[src/rtl/axis_pkt_gen.sv]
// AXI-stream packet generator: fixed-length packets with incrementing
// payload, rotating last-beat mty, idle gaps and periodic drop marking.
module axis_pkt_gen #(
  parameter int DATA_WIDTH = 8,
  parameter int MTY_WIDTH  = 8,
  parameter int LEN_WIDTH  = 16,
  parameter int NUM_WIDTH  = 16,
  parameter int GAP_WIDTH  = 8
) (
  input  logic                  aclk,
  input  logic                  areset,
  input  logic                  start,
  input  logic                  stop,
  input  logic [LEN_WIDTH-1:0]  cfg_pkt_len,
  input  logic [NUM_WIDTH-1:0]  cfg_pkt_num,
  input  logic [GAP_WIDTH-1:0]  cfg_gap,
  input  logic [MTY_WIDTH-1:0]  cfg_mty_base,
  input  logic [NUM_WIDTH-1:0]  cfg_drop_every,
  output logic                  m_axis_tvalid,
  output logic [DATA_WIDTH-1:0] m_axis_tdata,
  output logic                  m_axis_tlast,
  output logic [MTY_WIDTH-1:0]  m_axis_tuser_mty,
  input  logic                  m_axis_tready,
  output logic                  drop_incmpt_pkt,
  output logic                  busy,
  output logic                  done,
  output logic [NUM_WIDTH-1:0]  pkt_sent,
  output logic [31:0]           beat_sent
);

  typedef enum logic [1:0] {
    S_IDLE,
    S_SEND,
    S_GAP
  } state_t;

  state_t                state_q;
  logic [LEN_WIDTH-1:0]  len_q;
  logic [LEN_WIDTH-1:0]  beat_idx_q;
  logic [NUM_WIDTH-1:0]  num_q;
  logic [NUM_WIDTH-1:0]  de_q;
  logic [NUM_WIDTH-1:0]  drop_cnt_q;
  logic [NUM_WIDTH-1:0]  pkt_sent_q;
  logic [GAP_WIDTH-1:0]  gap_q;
  logic [GAP_WIDTH-1:0]  gap_cnt_q;
  logic [MTY_WIDTH-1:0]  pkt_mty_q;
  logic                  tvalid_q;
  logic [DATA_WIDTH-1:0] tdata_q;
  logic                  tlast_q;
  logic [MTY_WIDTH-1:0]  tmty_q;
  logic                  drop_q;
  logic                  busy_q;
  logic                  done_q;
  logic [31:0]           beat_sent_q;

  logic [LEN_WIDTH-1:0]  len_in;
  logic                  xfer;
  logic                  run_end;
  logic [MTY_WIDTH-1:0]  mty_inc;
  logic [NUM_WIDTH-1:0]  dcnt_inc;
  logic [LEN_WIDTH-1:0]  sel_idx_d;
  logic [LEN_WIDTH-1:0]  sel_len_d;
  logic [MTY_WIDTH-1:0]  sel_mty_d;
  logic [NUM_WIDTH-1:0]  sel_dcnt_d;
  logic [NUM_WIDTH-1:0]  sel_de_d;
  logic                  nb_last_d;
  logic [DATA_WIDTH-1:0] nb_data_d;
  logic [MTY_WIDTH-1:0]  nb_mty_d;
  logic                  nb_drop_d;

  assign len_in   = (cfg_pkt_len == '0) ? LEN_WIDTH'(1) : cfg_pkt_len;
  assign xfer     = tvalid_q & m_axis_tready;
  assign mty_inc  = pkt_mty_q + 1'b1;
  assign dcnt_inc = (drop_cnt_q == de_q - 1'b1) ? '0
                  : drop_cnt_q + 1'b1;
  assign run_end  = ((num_q != '0) &&
                     (pkt_sent_q + 1'b1 == num_q)) || stop;

  // Select the packet context of the beat presented after this edge
  always_comb begin
    sel_idx_d  = beat_idx_q + 1'b1;
    sel_len_d  = len_q;
    sel_mty_d  = pkt_mty_q;
    sel_dcnt_d = drop_cnt_q;
    sel_de_d   = de_q;
    unique case (state_q)
      S_IDLE: begin
        sel_idx_d  = '0;
        sel_len_d  = len_in;
        sel_mty_d  = cfg_mty_base;
        sel_dcnt_d = '0;
        sel_de_d   = cfg_drop_every;
      end
      S_GAP: begin
        sel_idx_d = '0;
      end
      S_SEND: begin
        if (tlast_q) begin
          sel_idx_d  = '0;
          sel_mty_d  = mty_inc;
          sel_dcnt_d = dcnt_inc;
        end
      end
      default: begin
        sel_idx_d = '0;
      end
    endcase
  end

  assign nb_last_d = (sel_idx_d == sel_len_d - 1'b1);
  assign nb_data_d = DATA_WIDTH'(sel_idx_d + 1'b1);
  assign nb_mty_d  = nb_last_d ? sel_mty_d : '0;
  assign nb_drop_d = nb_last_d && (sel_de_d != '0) &&
                     (sel_dcnt_d == sel_de_d - 1'b1);

  // Run FSM with registered stream, status and counter outputs
  always_ff @(posedge aclk) begin
    if (areset) begin
      state_q     <= S_IDLE;
      len_q       <= '0;
      beat_idx_q  <= '0;
      num_q       <= '0;
      de_q        <= '0;
      drop_cnt_q  <= '0;
      pkt_sent_q  <= '0;
      gap_q       <= '0;
      gap_cnt_q   <= '0;
      pkt_mty_q   <= '0;
      tvalid_q    <= 1'b0;
      tdata_q     <= '0;
      tlast_q     <= 1'b0;
      tmty_q      <= '0;
      drop_q      <= 1'b0;
      busy_q      <= 1'b0;
      done_q      <= 1'b0;
      beat_sent_q <= '0;
    end else begin
      done_q <= 1'b0;
      unique case (state_q)
        S_IDLE: begin
          if (start) begin
            len_q       <= len_in;
            num_q       <= cfg_pkt_num;
            gap_q       <= cfg_gap;
            pkt_mty_q   <= cfg_mty_base;
            de_q        <= cfg_drop_every;
            drop_cnt_q  <= '0;
            pkt_sent_q  <= '0;
            beat_sent_q <= '0;
            busy_q      <= 1'b1;
            beat_idx_q  <= sel_idx_d;
            tvalid_q    <= 1'b1;
            tdata_q     <= nb_data_d;
            tlast_q     <= nb_last_d;
            tmty_q      <= nb_mty_d;
            drop_q      <= nb_drop_d;
            state_q     <= S_SEND;
          end
        end
        S_SEND: begin
          if (xfer) begin
            beat_sent_q <= beat_sent_q + 1'b1;
            if (tlast_q) begin
              pkt_sent_q <= pkt_sent_q + 1'b1;
              pkt_mty_q  <= mty_inc;
              drop_cnt_q <= dcnt_inc;
              if (run_end) begin
                tvalid_q <= 1'b0;
                tdata_q  <= '0;
                tlast_q  <= 1'b0;
                tmty_q   <= '0;
                drop_q   <= 1'b0;
                busy_q   <= 1'b0;
                done_q   <= 1'b1;
                state_q  <= S_IDLE;
              end else if (gap_q == '0) begin
                beat_idx_q <= sel_idx_d;
                tdata_q    <= nb_data_d;
                tlast_q    <= nb_last_d;
                tmty_q     <= nb_mty_d;
                drop_q     <= nb_drop_d;
              end else begin
                tvalid_q  <= 1'b0;
                tdata_q   <= '0;
                tlast_q   <= 1'b0;
                tmty_q    <= '0;
                drop_q    <= 1'b0;
                gap_cnt_q <= gap_q - 1'b1;
                state_q   <= S_GAP;
              end
            end else begin
              beat_idx_q <= sel_idx_d;
              tdata_q    <= nb_data_d;
              tlast_q    <= nb_last_d;
              tmty_q     <= nb_mty_d;
              drop_q     <= nb_drop_d;
            end
          end
        end
        S_GAP: begin
          if (stop) begin
            busy_q  <= 1'b0;
            done_q  <= 1'b1;
            state_q <= S_IDLE;
          end else if (gap_cnt_q == '0) begin
            beat_idx_q <= sel_idx_d;
            tvalid_q   <= 1'b1;
            tdata_q    <= nb_data_d;
            tlast_q    <= nb_last_d;
            tmty_q     <= nb_mty_d;
            drop_q     <= nb_drop_d;
            state_q    <= S_SEND;
          end else begin
            gap_cnt_q <= gap_cnt_q - 1'b1;
          end
        end
        default: begin
          state_q <= S_IDLE;
        end
      endcase
    end
  end

  assign m_axis_tvalid    = tvalid_q;
  assign m_axis_tdata     = tdata_q;
  assign m_axis_tlast     = tlast_q;
  assign m_axis_tuser_mty = tmty_q;
  assign drop_incmpt_pkt  = drop_q;
  assign busy             = busy_q;
  assign done             = done_q;
  assign pkt_sent         = pkt_sent_q;
  assign beat_sent        = beat_sent_q;

endmodule

[config.mk]
export PLATFORM = ihp-sg13g2
export DESIGN_NAME = axis_pkt_gen
export DESIGN_NICKNAME = d
export VERILOG_FILES = /design/src/rtl/axis_pkt_gen.sv
export SDC_FILE = /design/constraint.sdc
export NUM_CORES = 1
export LEC_CHECK = 0
export BUFFER_PORTS_ARGS = -buffer_cell sg13g2_buf_2
export CORE_MARGIN = 20
export CORE_UTILIZATION = 40
export DETAILED_ROUTE_END_ITERATION = 12
export PLACE_DENSITY_LB_ADDON = 0.25
export SETUP_SLACK_MARGIN = 0.02
export SYNTH_ARGS = -nofsm -noshare
export SYNTH_HDL_FRONTEND = slang
export SYNTH_SLANG_ARGS = --single-unit
[constraint.sdc]
create_clock -name aclk -period 2.5 [get_ports aclk]
set_input_delay 0.25 -clock aclk [delete_from_list [all_inputs] [get_ports aclk]]
set_output_delay 0.25 -clock aclk [all_outputs]
set_load 0.005 [all_outputs]
==> metrics.md, run 1 <==
| Metric | Value |
|---|---|
| Result of the run | `finished with violations` |
| Failing checks | `max-fanout violations` |
| Number of unique standard cell types used by synthesis | `39` |
| Well tap count | `0` |
| Count of pins on the block boundary | `138` |
| Maximum number of pins on one net before global-route repair | `17` |
| Leading area contributor after synthesis | `dfrbpq_1` |
| Count of buffers from port buffering | `roughly 140` |
| Worst setup slack for register-to-register paths | `approximately 170 ps` |
| Routed Antenna Nets | `0` |
| Largest stage delay on the critical path | `280 ps` |
| Worst Hold Launch | `cfg_pkt_num[6]` |
| Hold EP | `num_q[6]$_SDFFE_PP0P_` |
| Cells on worst reg2reg path | `12` |
| Area of all placed cells without fillers | `~28,000 um^2` |
| WL Metal2 | `between 30,000 and 40,000 um` |
| Worst ir drop on vdd | `0.005989 V` |
| Share of the synthesized area in compound gates (AO/OA/AOI/OAI) | `14.70%` |
| Fin crit period | `2330 ps` |
| Total congestion overflow | `0` |
| Post-synth top area share | `34.39%` |
| First-pass GRT wire length | `a little over 90,000 um` |
| CP bufs+invs | `2` |
| Initial standard-cell utilization of the core | `40.73%` |
| Max frequency | `429.1 MHz` |
| Seq/Total Area, Yosys | `34.39%` |
| Number of buffers inserted during clock tree synthesis | `49` |
| Pre-antenna DRT Iters | `5` |
| Average routed wire per standard cell | `roughly 28 um` |
| Simple-gate share of the synthesized area | `30.51%` |
| Area delta synth->final | `12.99%` |
| Max clock buf depth | `3` |
| Max-cap violations | `0` |
| DIE HEIGHT | `slightly below 300 um` |
| Leading cell types in the layout, fill and taps excluded | `227 x nand2_1, 194 x nor2_1, 175 x dfrbpq_1, 175 x tiehi` |
| Critical path data arrival time | `2580 ps` |
| Post-detailed-route via-to-cell ratio | `between 6 and 7` |
| Cell family contributing the most delay on the critical path | `simple AND/OR/NAND/NOR gates` |
| Largest family of logic cells by synthesized area | `simple AND/OR/NAND/NOR gates` |
| Synth warn | `1` |
| Metal4 WL | `3431 um` |
| Cell depth of the worst min-delay path | `3` |
| Number of max-slew violations in the final report | `0` |
| Share of the clock period used by the worst path | `93.22%` |
| Final count of negative-setup-slack endpoints | `0` |
| Routed wire length on Metal3 | `25,870 um` |
| Placed cell areas | `approximately 26,000 um^2` |
| Filler cell count | `around 3,800` |
| Sink count of the clock tree | `~180` |
| DRC violations left | `0` |
| Most common cell after layout, fill and taps aside | `nand2_1` |
| Routability congestion estimate | `0.5934` |
| Drt initial violations | `between 800 and 900` |
| List of cells traversed by the critical path | `or2_1 > buf_1 > buf_1 > and2_1 > a21o_1 > or3_1 > a21oi_1 > or3_1 > nor4_1 > and4_1 > nand4_1 > o21ai_1` |
| Critical path peak fanout | `8` |
| Placeable core region | `around 61,000 um^2` |
| Required time at the endpoint of the critical path | `2750 ps` |
| Final TNS setup | `0 ps` |
| RSZ-0062 raised after global routing | `no` |
| Type of the setup path with the least slack | `flip-flop to flip-flop` |
| Pwr per Cell Area | `276.6 nW/um^2` |
| Worst Hold Class | `input port to flip-flop` |
| Post-synthesis instance area | `roughly 25,000 um^2` |
| Routed wire length | `roughly 60,000 um` |
| Fraction of synthesized area in multiplexers | `3.639%` |
| Number of antenna violations at the first check in global routing | `0` |
| Cell count after synthesis | `1,831` |
| TritonCTS clock tree | `built` |
| Worst slew pin tran | `419.0 ps` |
| Max Clock Skew | `7.047 ps` |
| GRT Overall Usage | `9.144%` |
| Source-to-sink clock delay at the later pin of the worst-skew pair | `380 ps` |
| CP max-delay cell | `dfrbpq_1` |
| R2r endpoint | `drop_incmpt_pkt$_SDFFE_PP0P_` |
| Nature of the critical path startpoint | `flip-flop` |
| Kind of end point of the critical path | `flip-flop` |
| Worst flop-to-flop path startpoint | `state_q[1]$_SDFFE_PP0P_` |
| Die area | `83,890 um^2` |
| Final-report hold violation count | `0` |
| Clock transition at path regs | `about 30 ps` |
| Proportion of layout cells with a drive suffix above 1 | `11.29%` |
| H-tree levels | `5` |
| Via count of the first global-routing pass | `13,420` |
| Final net count | `2,209` |
| DPL Wire Length | `~48,000 um` |
| Static Leakage | `around 2200 nW` |
| ANT cells | `0` |
| Xor and xnor area share after synthesis | `6.114%` |
| Row cnt | `65` |
| Overall via count from detail_route | `about 14,000` |
| Width of the die | `289.6 um` |
| Dominant cells by area after synthesis | `dfrbpq_1 34%, nand2_1 6.6%, a21oi_1 6.1%` |
| Synthesized area per cell | `13.61 um^2` |
| Slew Limit Headroom | `roughly 83%` |
| Number of storage elements in the synthesis netlist | `175` |
| Root Buffer Master | `buf_8` |
| Number of max-fanout violations in the final report | `1` |
| Design Power | `7.790 mW` |
| Hold_buf cts | `0` |
[through the flow]
step / instances / hold slack (ps) / util, % / worst slack (ps)
global placement: 2080 / 285.1 / 43.22 / 131.7
floorplan: 2005 / 276.6 / - / 469.9
detailed placement: 2080 / 289.5 / 43.22 / 129.5
CTS: 2144 / 5.098 / 45.81 / 111.2
global route: 2153 / 13.46 / 46.02 / 25.96
finish: 2153 / 43.57 / 46.02 / 169.6
[cell type report]
type / count / area, um^2 / area share [%]
clock inverters: 15 / 81.65 / 0.2899
multi-input cells: 1363 / 13740 / 48.77
flip-flops and latches: 175 / 8573 / 30.44
inverters: 48 / 263.1 / 0.9340
repair buffers: 328 / 2738 / 9.720
clock buffers: 49 / 1504 / 5.340
tie cells: 175 / 1270 / 4.509
[cells in the mapped netlist]
cell type / n
and3_2: 2
buf_16: 1
a221oi_1: 26
a21oi_1: 167
tiehi: 1
buf_8: 20
nand2_1: 227
and3_1: 16
or3_1: 9
nor2b_1: 21
and2_1: 40
buf_2: 56
buf_1: 147
o21ai_1: 106
xor2_1: 49
a21o_1: 24
and4_1: 19
nor2b_2: 1
nor4_2: 12
a21oi_2: 5
mux2_1: 50
nand2b_1: 25
nand3b_1: 19
nor4_1: 39
inv_2: 1
nor2_1: 194
and2_2: 1
inv_1: 47
nor2_2: 1
buf_4: 20
nand3_1: 63
xnor2_1: 56
a22oi_1: 40
dfrbpq_1: 175
nor3_2: 6
or2_1: 16
nand4_1: 55
nor3_1: 55
or4_1: 19
[worst max-delay path by stage]
stage                                  start                                to  slack (ps)  cells past startpoint
floorplan           pkt_sent[2]$_SDFFE_PP0P_  m_axis_tuser_mty[0]$_SDFFE_PP0P_         470                     15
global placement              cfg_pkt_len[5]  m_axis_tuser_mty[2]$_SDFFE_PP0P_         130                     12
detailed placement            cfg_pkt_len[5]  m_axis_tuser_mty[0]$_SDFFE_PP0P_         130                     12
CTS                 pkt_sent[4]$_SDFFE_PP0P_         gap_cnt_q[0]$_SDFFE_PP0P_         110                     13
global route        pkt_sent[4]$_SDFFE_PP0P_         gap_cnt_q[0]$_SDFFE_PP0P_          30                     14
finish               state_q[1]$_SDFFE_PP0P_      drop_incmpt_pkt$_SDFFE_PP0P_         170                     12
[cells by family (layout without fill, tap and decap cells)]
kind of cell,after synthesis,after routing
XOR/XNOR,105,105
flip-flops,175,175
AO/OA/AOI/OAI,368,368
other,1,175
AND/OR/NAND/NOR,840,840
buffers and inverters,292,440
multiplexers,50,50
[state kept, by name (all words and copies together), names as in the netlist]
register	cells
num_q	16
beat_sent	32
de_q	16
pkt_mty_q	8
pkt_sent	16
done	1
m_axis_tuser_mty	8
gap_q	8
beat_idx_q	16
state_q	2
len_q	16
m_axis_tlast	1
m_axis_tvalid	1
busy	1
m_axis_tdata	8
drop_cnt_q	16
gap_cnt_q	8
drop_incmpt_pkt	1
[repair_timing]
action / 4_1_cts / 5_1_grt
setup endpoints to repair: 0 / 28
gates resized for setup: 0 / 8
setup buffers: 0 / 9
[routing by layer]
metal,up-vias,track usage [%],share of wire [%]
Metal5,-,0,0.14
Metal4,14,0.3970,5.7
Metal3,483,14.50,43
Metal2,6226,22.55,51
Metal1,6835,-,-
[where the power goes]
part / switching (mW) / total, mW / internal, mW
combinational: 0.608 / 0.977 / 0.369
sequential: 0.0549 / 3.94 / 3.89
clock: 0.951 / 2.87 / 1.92
total: 1.61 / 7.79 / 6.17
[worst reg2reg max path, delay by kind of cell (launching register included)]
family                 cells  stage delay [ps]
AO/OA/AOI/OAI              3              350
buffers and inverters      2              450
flip-flops                 1              280
AND/OR/NAND/NOR            7             1140
Note: power is estimated with default switching activity, not from simulation.
==> run 2, diff against run 1 <==
--- a/config.mk
+++ b/config.mk
@@ -6,9 +6,11 @@
 export NUM_CORES = 1
 export LEC_CHECK = 0
 export BUFFER_PORTS_ARGS = -buffer_cell sg13g2_buf_2
+export CORE_ASPECT_RATIO = 1.75
 export CORE_MARGIN = 20
 export CORE_UTILIZATION = 40
 export DETAILED_ROUTE_END_ITERATION = 12
+export HOLD_SLACK_MARGIN = 0.03
 export PLACE_DENSITY_LB_ADDON = 0.25
 export SETUP_SLACK_MARGIN = 0.02
 export SYNTH_ARGS = -nofsm -noshare
==> run 2 against run 1 <==
  * The run still ends with max-fanout violations unresolved
  * Cell count increased by 2.6%
  * Sequential power barely moved
  * Die area is 0.94% higher
  * Maximum frequency decreased by 3.3%
  * Non-clock buffer count up 56
  * Count of clock-buffer cells in the layout stayed put
  * Critical path type unchanged
  * Highest routed layer unchanged
==> metrics.md, run 2 (synthesized netlist as in run 1, its figures left out) <==
| Metric | Value |
|---|---|
| Result of the run | `finished with violations` |
| Failing checks | `max-fanout violations` |
| Cells on worst reg2reg path | `14 (+2)` |
| GRT Overall Usage | `9.910% (+0.77 points)` |
| Overall via count from detail_route | `13,960 (+2.9%)` |
| R2r endpoint | `drop_incmpt_pkt$_SDFFE_PP0P_` |
| Pwr per Cell Area | `303.2 nW/um^2 (+9.6%)` |
| Max reg flops | `32 (unchanged)` |
| Cell family contributing the most delay on the critical path | `simple AND/OR/NAND/NOR gates` |
| Worst ir drop on vdd | `0.01085 V (+81%)` |
| RSZ-0062 raised after global routing | `no` |
| Startpoint of the most critical setup path | `state_q[0]$_SDFFE_PP0P_` |
| DRC violations left | `0 (unchanged)` |
| Pre-antenna DRT Iters | `4 (-1)` |
| Design Power | `8.965 mW (+15%)` |
| First-pass GRT wire length | `96,080 um (+5.5%)` |
| DPL Wire Length | `51,800 um (+7.2%)` |
| Count of buffers from port buffering | `137 (unchanged)` |
| Root Buffer Master | `buf_16` |
| CP bufs+invs | `4 (+2)` |
| Area of the multi-input gates | `13,800 um^2 (+0.46%)` |
| H-tree levels | `5 (unchanged)` |
| Kind of end point of the critical path | `flip-flop` |
| Critical path data arrival time | `2570 ps (about the same)` |
| Most common cell after layout, fill and taps aside | `nand2_1` |
| Final count of negative-setup-slack endpoints | `0 (unchanged)` |
| Count of pins on the block boundary | `138 (unchanged)` |
| Placeable core region | `61,170 um^2 (about the same)` |
| Final net count | `2,265 (+2.5%)` |
| Largest stage delay on the critical path | `220 ps (-60 ps)` |
| CP max-delay cell | `dfrbpq_2` |
| Worst slew pin tran | `426.8 ps (+7.749 ps)` |
| Max clock buf depth | `3 (unchanged)` |
| Area used by sequential logic in the layout | `8575 um^2 (about the same)` |
| Proportion of layout cells with a drive suffix above 1 | `12.13% (+0.85 points)` |
| Via count of the first global-routing pass | `13,270 (-1.1%)` |
| Static Leakage | `2110 nW (-2.8%)` |
| Depth of the critical timing path with buffers and inverters included | `14 (+2)` |
| Number of max-slew violations in the final report | `0 (unchanged)` |
| Die area | `84,680 um^2 (+0.94%)` |
| Post-detailed-route via-to-cell ratio | `6.318 (+0.33%)` |
| Cell depth of the worst min-delay path | `3 (unchanged)` |
| Total congestion overflow | `0 (unchanged)` |
| Final-report hold violation count | `0 (unchanged)` |
| Number of max-fanout violations in the final report | `1 (unchanged)` |
| Well tap count | `0 (unchanged)` |
| Maximum number of pins on one net before global-route repair | `17 (unchanged)` |
| Routed wire length on Metal3 | `23,780 um (-8.1%)` |
| Worst flop-to-flop path startpoint | `state_q[0]$_SDFFE_PP0P_` |
| Average routed wire per standard cell | `28.90 um (+4.1%)` |
| Type of the setup path with the least slack | `flip-flop to flip-flop` |
| Initial standard-cell utilization of the core | `40.75% (about the same)` |
| Clock transition at path regs | `20 ps (about the same)` |
| Filler cell count | `3,721 (-2.2%)` |
| Capture point of the worst path | `drop_incmpt_pkt$_SDFFE_PP0P_` |
| TritonCTS clock tree | `built` |
| Number of antenna violations at the first check in global routing | `1 (+1)` |
| Worst setup slack for register-to-register paths | `90 ps (-80 ps)` |
| Sink count of the clock tree | `175 (unchanged)` |
| DIE HEIGHT | `370.2 um (+28%)` |
| List of cells traversed by the critical path | `buf_8 > buf_2 > nor4_1 > a21oi_2 > buf_1 > nor4_2 > buf_4 > nand4_1 > a221oi_1 > a22oi_1 > o21ai_1 > and4_1 > nand4_1 > o21ai_1` |
| Critical path peak fanout | `8 (unchanged)` |
| Max frequency | `414.8 MHz (-3.3%)` |
| Max-cap violations | `0 (unchanged)` |
| Routability congestion estimate | `0.5451 (-8.1%)` |
| Area delta synth->final | `18.61%` |
| Max Clock Skew | `17.82 ps (+10.77 ps)` |
| Fin crit period | `2411 ps (+80.37 ps)` |
| Row cnt | `86 (+32%)` |
| Required time at the endpoint of the critical path | `2660 ps (-90 ps)` |
| Routed wire length | `63,830 um (+6.8%)` |
| Routed Antenna Nets | `0 (unchanged)` |
| Leading cell types in the layout, fill and taps excluded | `227 x nand2_1, 192 x nor2_1, 188 x buf_1` |
| Share of the clock period used by the worst path | `96.43% (+3.2 points)` |
| Final core area utilization | `48.34% (+2.3 points)` |
| Nature of the critical path startpoint | `flip-flop` |
| Drt initial violations | `1,022 (+23%)` |
| WL Metal2 | `33,920 um (+12%)` |
| Worst Hold Class | `input port to flip-flop` |
| Number of buffers inserted during clock tree synthesis | `49 (unchanged)` |
| Slew Limit Headroom | `82.98% (-0.31 points)` |
| ANT cells | `0 (unchanged)` |
| Width of the die | `228.7 um (-21%)` |
| Source-to-sink clock delay at the later pin of the worst-skew pair | `310 ps (-70 ps)` |
| Metal4 WL | `6058 um (+77%)` |
## run 2: worst min path at each step
stage,slack (ps),endpoint,from
after floorplan,280,len_q[9]$_SDFFE_PP0P_,len_q[9]$_SDFFE_PP0P_
final,140,num_q[15]$_SDFFE_PP0P_,cfg_pkt_num[15]
after global placement,290,m_axis_tuser_mty[0]$_SDFFE_PP0P_,m_axis_tuser_mty[0]$_SDFFE_PP0P_
after global routing,30,gap_q[7]$_SDFFE_PP0P_,cfg_gap[7]
after detailed placement,300,len_q[4]$_SDFFE_PP0P_,len_q[4]$_SDFFE_PP0P_
after CTS,70,gap_q[3]$_SDFFE_PP0P_,cfg_gap[3]
## run 2: per-stage QoR
stage / instance area [um^2] / setup slack [ps] / setup TNS, ps / std cells / hold WS [ps]
after floorplan: 26190 / 469.9 / 0 / 2005 / 276.6
after global placement: 26670 / 97.76 / 0 / 2108 / 290.0
after detailed placement: 26680 / -64.92 / -64.92 / 2109 / 296.2
after CTS: 29010 / 23.15 / 0 / 2177 / 72.82
after global routing: 29570 / 15.44 / 0 / 2209 / 33.91
final: 29570 / 89.23 / 0 / 2209 / 138.7
## run 2: metal layers
metal | part of all wire (%) | vias up | GRT usage [%]
Metal3 | 37 | 635 | 13.13
Metal1 | - | 6962 | -
Metal5 | 0.12 | - | 0
Metal4 | 9.5 | 6 | 1.523
Metal2 | 53 | 6353 | 26.47
## run 2: repair_timing
item                       4_1_cts  5_1_grt
setup endpoints to repair        1       34
hold buffers                     0       20
hold endpoints to repair         0       20
resized for setup                2       26
setup buffers                    4       12
pin swaps                        6       15
## run 2: power breakdown
group | internal (mW) | switching, mW
combinational | 0.398 | 0.631
sequential | 3.89 | 0.0572
clock | 2.86 | 1.13
total | 7.15 | 1.81
## run 2: worst min-delay path, stage by stage
cell	delay (ps)
buf_2	60
nand2_1	40
a21oi_1	50
## run 2: area by class of cell
| type | instances | area share [%] |
|---|---|---|
| Clock buffer | 49 | 7.517 |
| Sequential cell | 175 | 29.00 |
| Inverter | 48 | 0.8898 |
| Clock inverter | 15 | 0.2761 |
| Tie cell | 175 | 4.296 |
| Multi-Input combinational cell | 1363 | 46.67 |
| Timing Repair Buffer | 384 | 11.35 |
==> run 3, diff against run 2 <==
--- a/config.mk
+++ b/config.mk
@@ -5,7 +5,7 @@
 export SDC_FILE = /design/constraint.sdc
 export NUM_CORES = 1
 export LEC_CHECK = 0
-export BUFFER_PORTS_ARGS = -buffer_cell sg13g2_buf_2
+export BUFFER_PORTS_ARGS = -buffer_cell sg13g2_buf_1
 export CORE_ASPECT_RATIO = 1.75
 export CORE_MARGIN = 20
 export CORE_UTILIZATION = 40
==> run 3 against run 2 <==
  * Largest cell class unchanged
  * Clock power hardly changed
  * The run still ends with max-fanout violations unresolved
  * Register-to-register slack better by 20 ps
  * Critical path type unchanged
  * Maximum frequency is 0.67% higher
==> metrics.md, run 3 (synthesized netlist as in run 1, its figures left out) <==
| Metric | Value |
|---|---|
| Result of the run | `finished with violations` |
| Failing checks | `max-fanout violations` |
| Via count of the first global-routing pass | `13,410 (+1.0%)` |
| Max clock buf depth | `3 (unchanged)` |
| Max Clock Skew | `29.44 ps (+11.62 ps)` |
| Count of pins on the block boundary | `138 (unchanged)` |
| H-tree levels | `5 (unchanged)` |
| Cells on worst reg2reg path | `13 (-1)` |
| Fin crit period | `2395 ps (-15.97 ps)` |
| Switching part of the total power | `20.34% (+0.11 points)` |
| Cell depth of the worst min-delay path | `3 (unchanged)` |
| Post-placement setup slack | `-101.6 ps (-36.73 ps)` |
| Number of max-slew violations in the final report | `0 (unchanged)` |
| TritonCTS clock tree | `built` |
| Share of the clock period used by the worst path | `95.79% (-0.64 points)` |
| P_sw | `1.821 mW (+0.41%)` |
| Relative contribution of sequential cells to total power | `44.1% (about the same)` |
| Leading cell types in the layout, fill and taps excluded | `336 x buf_1, 226 x nand2_1, 192 x nor2_1` |
| Cell Int Power | `7.131 mW (-0.26%)` |
| Post-detailed-route via-to-cell ratio | `6.399 (+1.3%)` |
| Critical path peak fanout | `7 (-1)` |
| Clock power frac | `44.4% (about the same)` |
| Max reg flops | `32 (unchanged)` |
| Static Leakage | `2114 nW (+0.18%)` |
| Slew Limit Headroom | `87.36% (+4.4 points)` |
| Number of buffers inserted during clock tree synthesis | `49 (unchanged)` |
| Routability congestion estimate | `0.5655 (+3.7%)` |
| Number of max-fanout violations in the final report | `1 (unchanged)` |
| Root Buffer Master | `buf_16` |
| DRC violations left | `0 (unchanged)` |
| Kind of end point of the critical path | `flip-flop` |
| Pre-antenna DRT Iters | `7 (+3)` |
| Most common cell after layout, fill and taps aside | `buf_1` |
| Area delta synth->final | `16.66%` |
| GRT Overall Usage | `10.08% (+0.17 points)` |
| Worst slew pin tran | `316.9 ps (-109.9 ps)` |
| DPL Wire Length | `53,240 um (+2.8%)` |
| Number of placed instances with taps included | `2,108 (-0.047%)` |
| Initial standard-cell utilization of the core | `40.75% (unchanged)` |
| Final count of negative-setup-slack endpoints | `0 (unchanged)` |
| Row cnt | `86 (unchanged)` |
| Final critical-path setup slack | `105.2 ps (+15.97 ps)` |
| Maximum number of pins on one net before global-route repair | `17 (unchanged)` |
| Sink count of the clock tree | `175 (unchanged)` |
| Filler cell count | `3,822 (+2.7%)` |
| Pwr per Cell Area | `307.9 nW/um^2 (+1.5%)` |
| Count of buffers from port buffering | `137 (unchanged)` |
| Number of antenna violations at the first check in global routing | `0 (-1)` |
| Nature of the critical path startpoint | `flip-flop` |
| Drt initial violations | `1,072 (+4.9%)` |
| Final Non-Filler Cells | `2,198 (-0.50%)` |
| Final net count | `2,254 (-0.49%)` |
| RSZ-0062 raised after global routing | `yes` |
| Well tap count | `0 (unchanged)` |
| DIE HEIGHT | `370.2 um (unchanged)` |
| Share of total power in combinational logic | `11.5% (about the same)` |
| Width of the die | `228.7 um (unchanged)` |
| Critical path data arrival time | `2540 ps (-30 ps)` |
| Average routed wire per standard cell | `29.57 um (+2.3%)` |
| Required time at the endpoint of the critical path | `2650 ps (about the same)` |
| Placeable core region | `61,170 um^2 (unchanged)` |
| Total congestion overflow | `0 (unchanged)` |
| Die area | `84,680 um^2 (unchanged)` |
| Max-cap violations | `0 (unchanged)` |
| Type of the setup path with the least slack | `flip-flop to flip-flop` |
| Max frequency | `417.6 MHz (+0.67%)` |
| Final core area utilization | `47.54% (-0.80 points)` |
| Overall via count from detail_route | `14,070 (+0.78%)` |
| Proportion of layout cells with a drive suffix above 1 | `5.687% (-6.4 points)` |
| First-pass GRT wire length | `97,010 um (+0.97%)` |
| Routed wire length | `64,990 um (+1.8%)` |
| Worst ir drop on vdd | `0.008636 V (-20%)` |
| ANT cells | `0 (unchanged)` |
| Clock transition at path regs | `20 ps (about the same)` |
| Routed Antenna Nets | `0 (unchanged)` |
| Worst Hold Class | `input port to flip-flop` |
| Source-to-sink clock delay at the later pin of the worst-skew pair | `310 ps (about the same)` |
| Final-report hold violation count | `0 (unchanged)` |
[run 3: timing repair]
action,CTS,global route
pin swaps,1,16
endpoints found under the setup margin,24,35
cloned,0,0
setup buffers,2,21
endpoints found under the hold margin,0,3
hold buffers,0,3
gates resized for setup,1,28
[run 3: worst paths after layout]
| kind | from | slack (ps) | end |
|---|---|---|---|
| worst max-delay path | state_q[0]$_SDFFE_PP0P_ | 110 | drop_incmpt_pkt$_SDFFE_PP0P_ |
| worst min-delay path | cfg_pkt_num[0] | 110 | num_q[0]$_SDFFE_PP0P_ |
| worst max register to register | state_q[0]$_SDFFE_PP0P_ | 110 | drop_incmpt_pkt$_SDFFE_PP0P_ |
| worst min register to register | len_q[9]$_SDFFE_PP0P_ | 300 | len_q[9]$_SDFFE_PP0P_ |
[run 3: per-stage QoR]
stage	hold slack (ps)	instance area [um^2]	total power, mW	TNS (ps)
3_5_place_dp	292.8	26440	4.959	-858.3
4_1_cts	53.22	28770	8.958	0
6_report	109.5	29080	8.954	0
3_3_place_gp	289.3	26440	4.945	-210.3
5_1_grt	30.21	29080	9.233	-54.07
2_1_floorplan	276.6	26190	4.677	0
[run 3: final cells by class]
| class | count | area, um^2 | share of cell area (%) |
|---|---|---|---|
| flip-flops and latches | 175 | 8575 | 29.49 |
| repair buffers | 373 | 2912 | 10.01 |
| tie cells | 175 | 1270 | 4.367 |
| clock inverters | 15 | 81.65 | 0.2808 |
| inverters | 48 | 263.1 | 0.9047 |
| multi-input cells | 1363 | 13760 | 47.30 |
| clock buffers | 49 | 2223 | 7.643 |
[run 3: power by group through the flow]
stage / combinational [mW] / sequential [mW] / clock [mW]
after floorplan: 0.737 / 3.94 / 0
after global placement: 0.970 / 3.97 / 0
after detailed placement: 0.982 / 3.98 / 0
after CTS: 0.988 / 3.95 / 4.02
after global routing: 1.12 / 3.96 / 4.15
final: 1.03 / 3.95 / 3.98
[run 3: layer usage]
metal / track usage, % / up-vias / wire [um]
Metal4: 2.613 / 10 / 7447
Metal3: 12.95 / 693 / 24070
Metal5: 0 / - / 58
Metal2: 26.35 / 6404 / 33410
Metal1: - / 6958 / -
[run 3: worst max-delay path, cell delays in order, from the launching register on]
cell,delay (ps)
dfrbpq_1,230
buf_2,150
buf_1,140
nor4_2,190
a21o_1,180
nand3_1,200
nor4_2,300
buf_1,140
mux2_1,110
a21oi_1,70
or3_1,170
nor4_1,120
nand4_1,150
o21ai_1,110
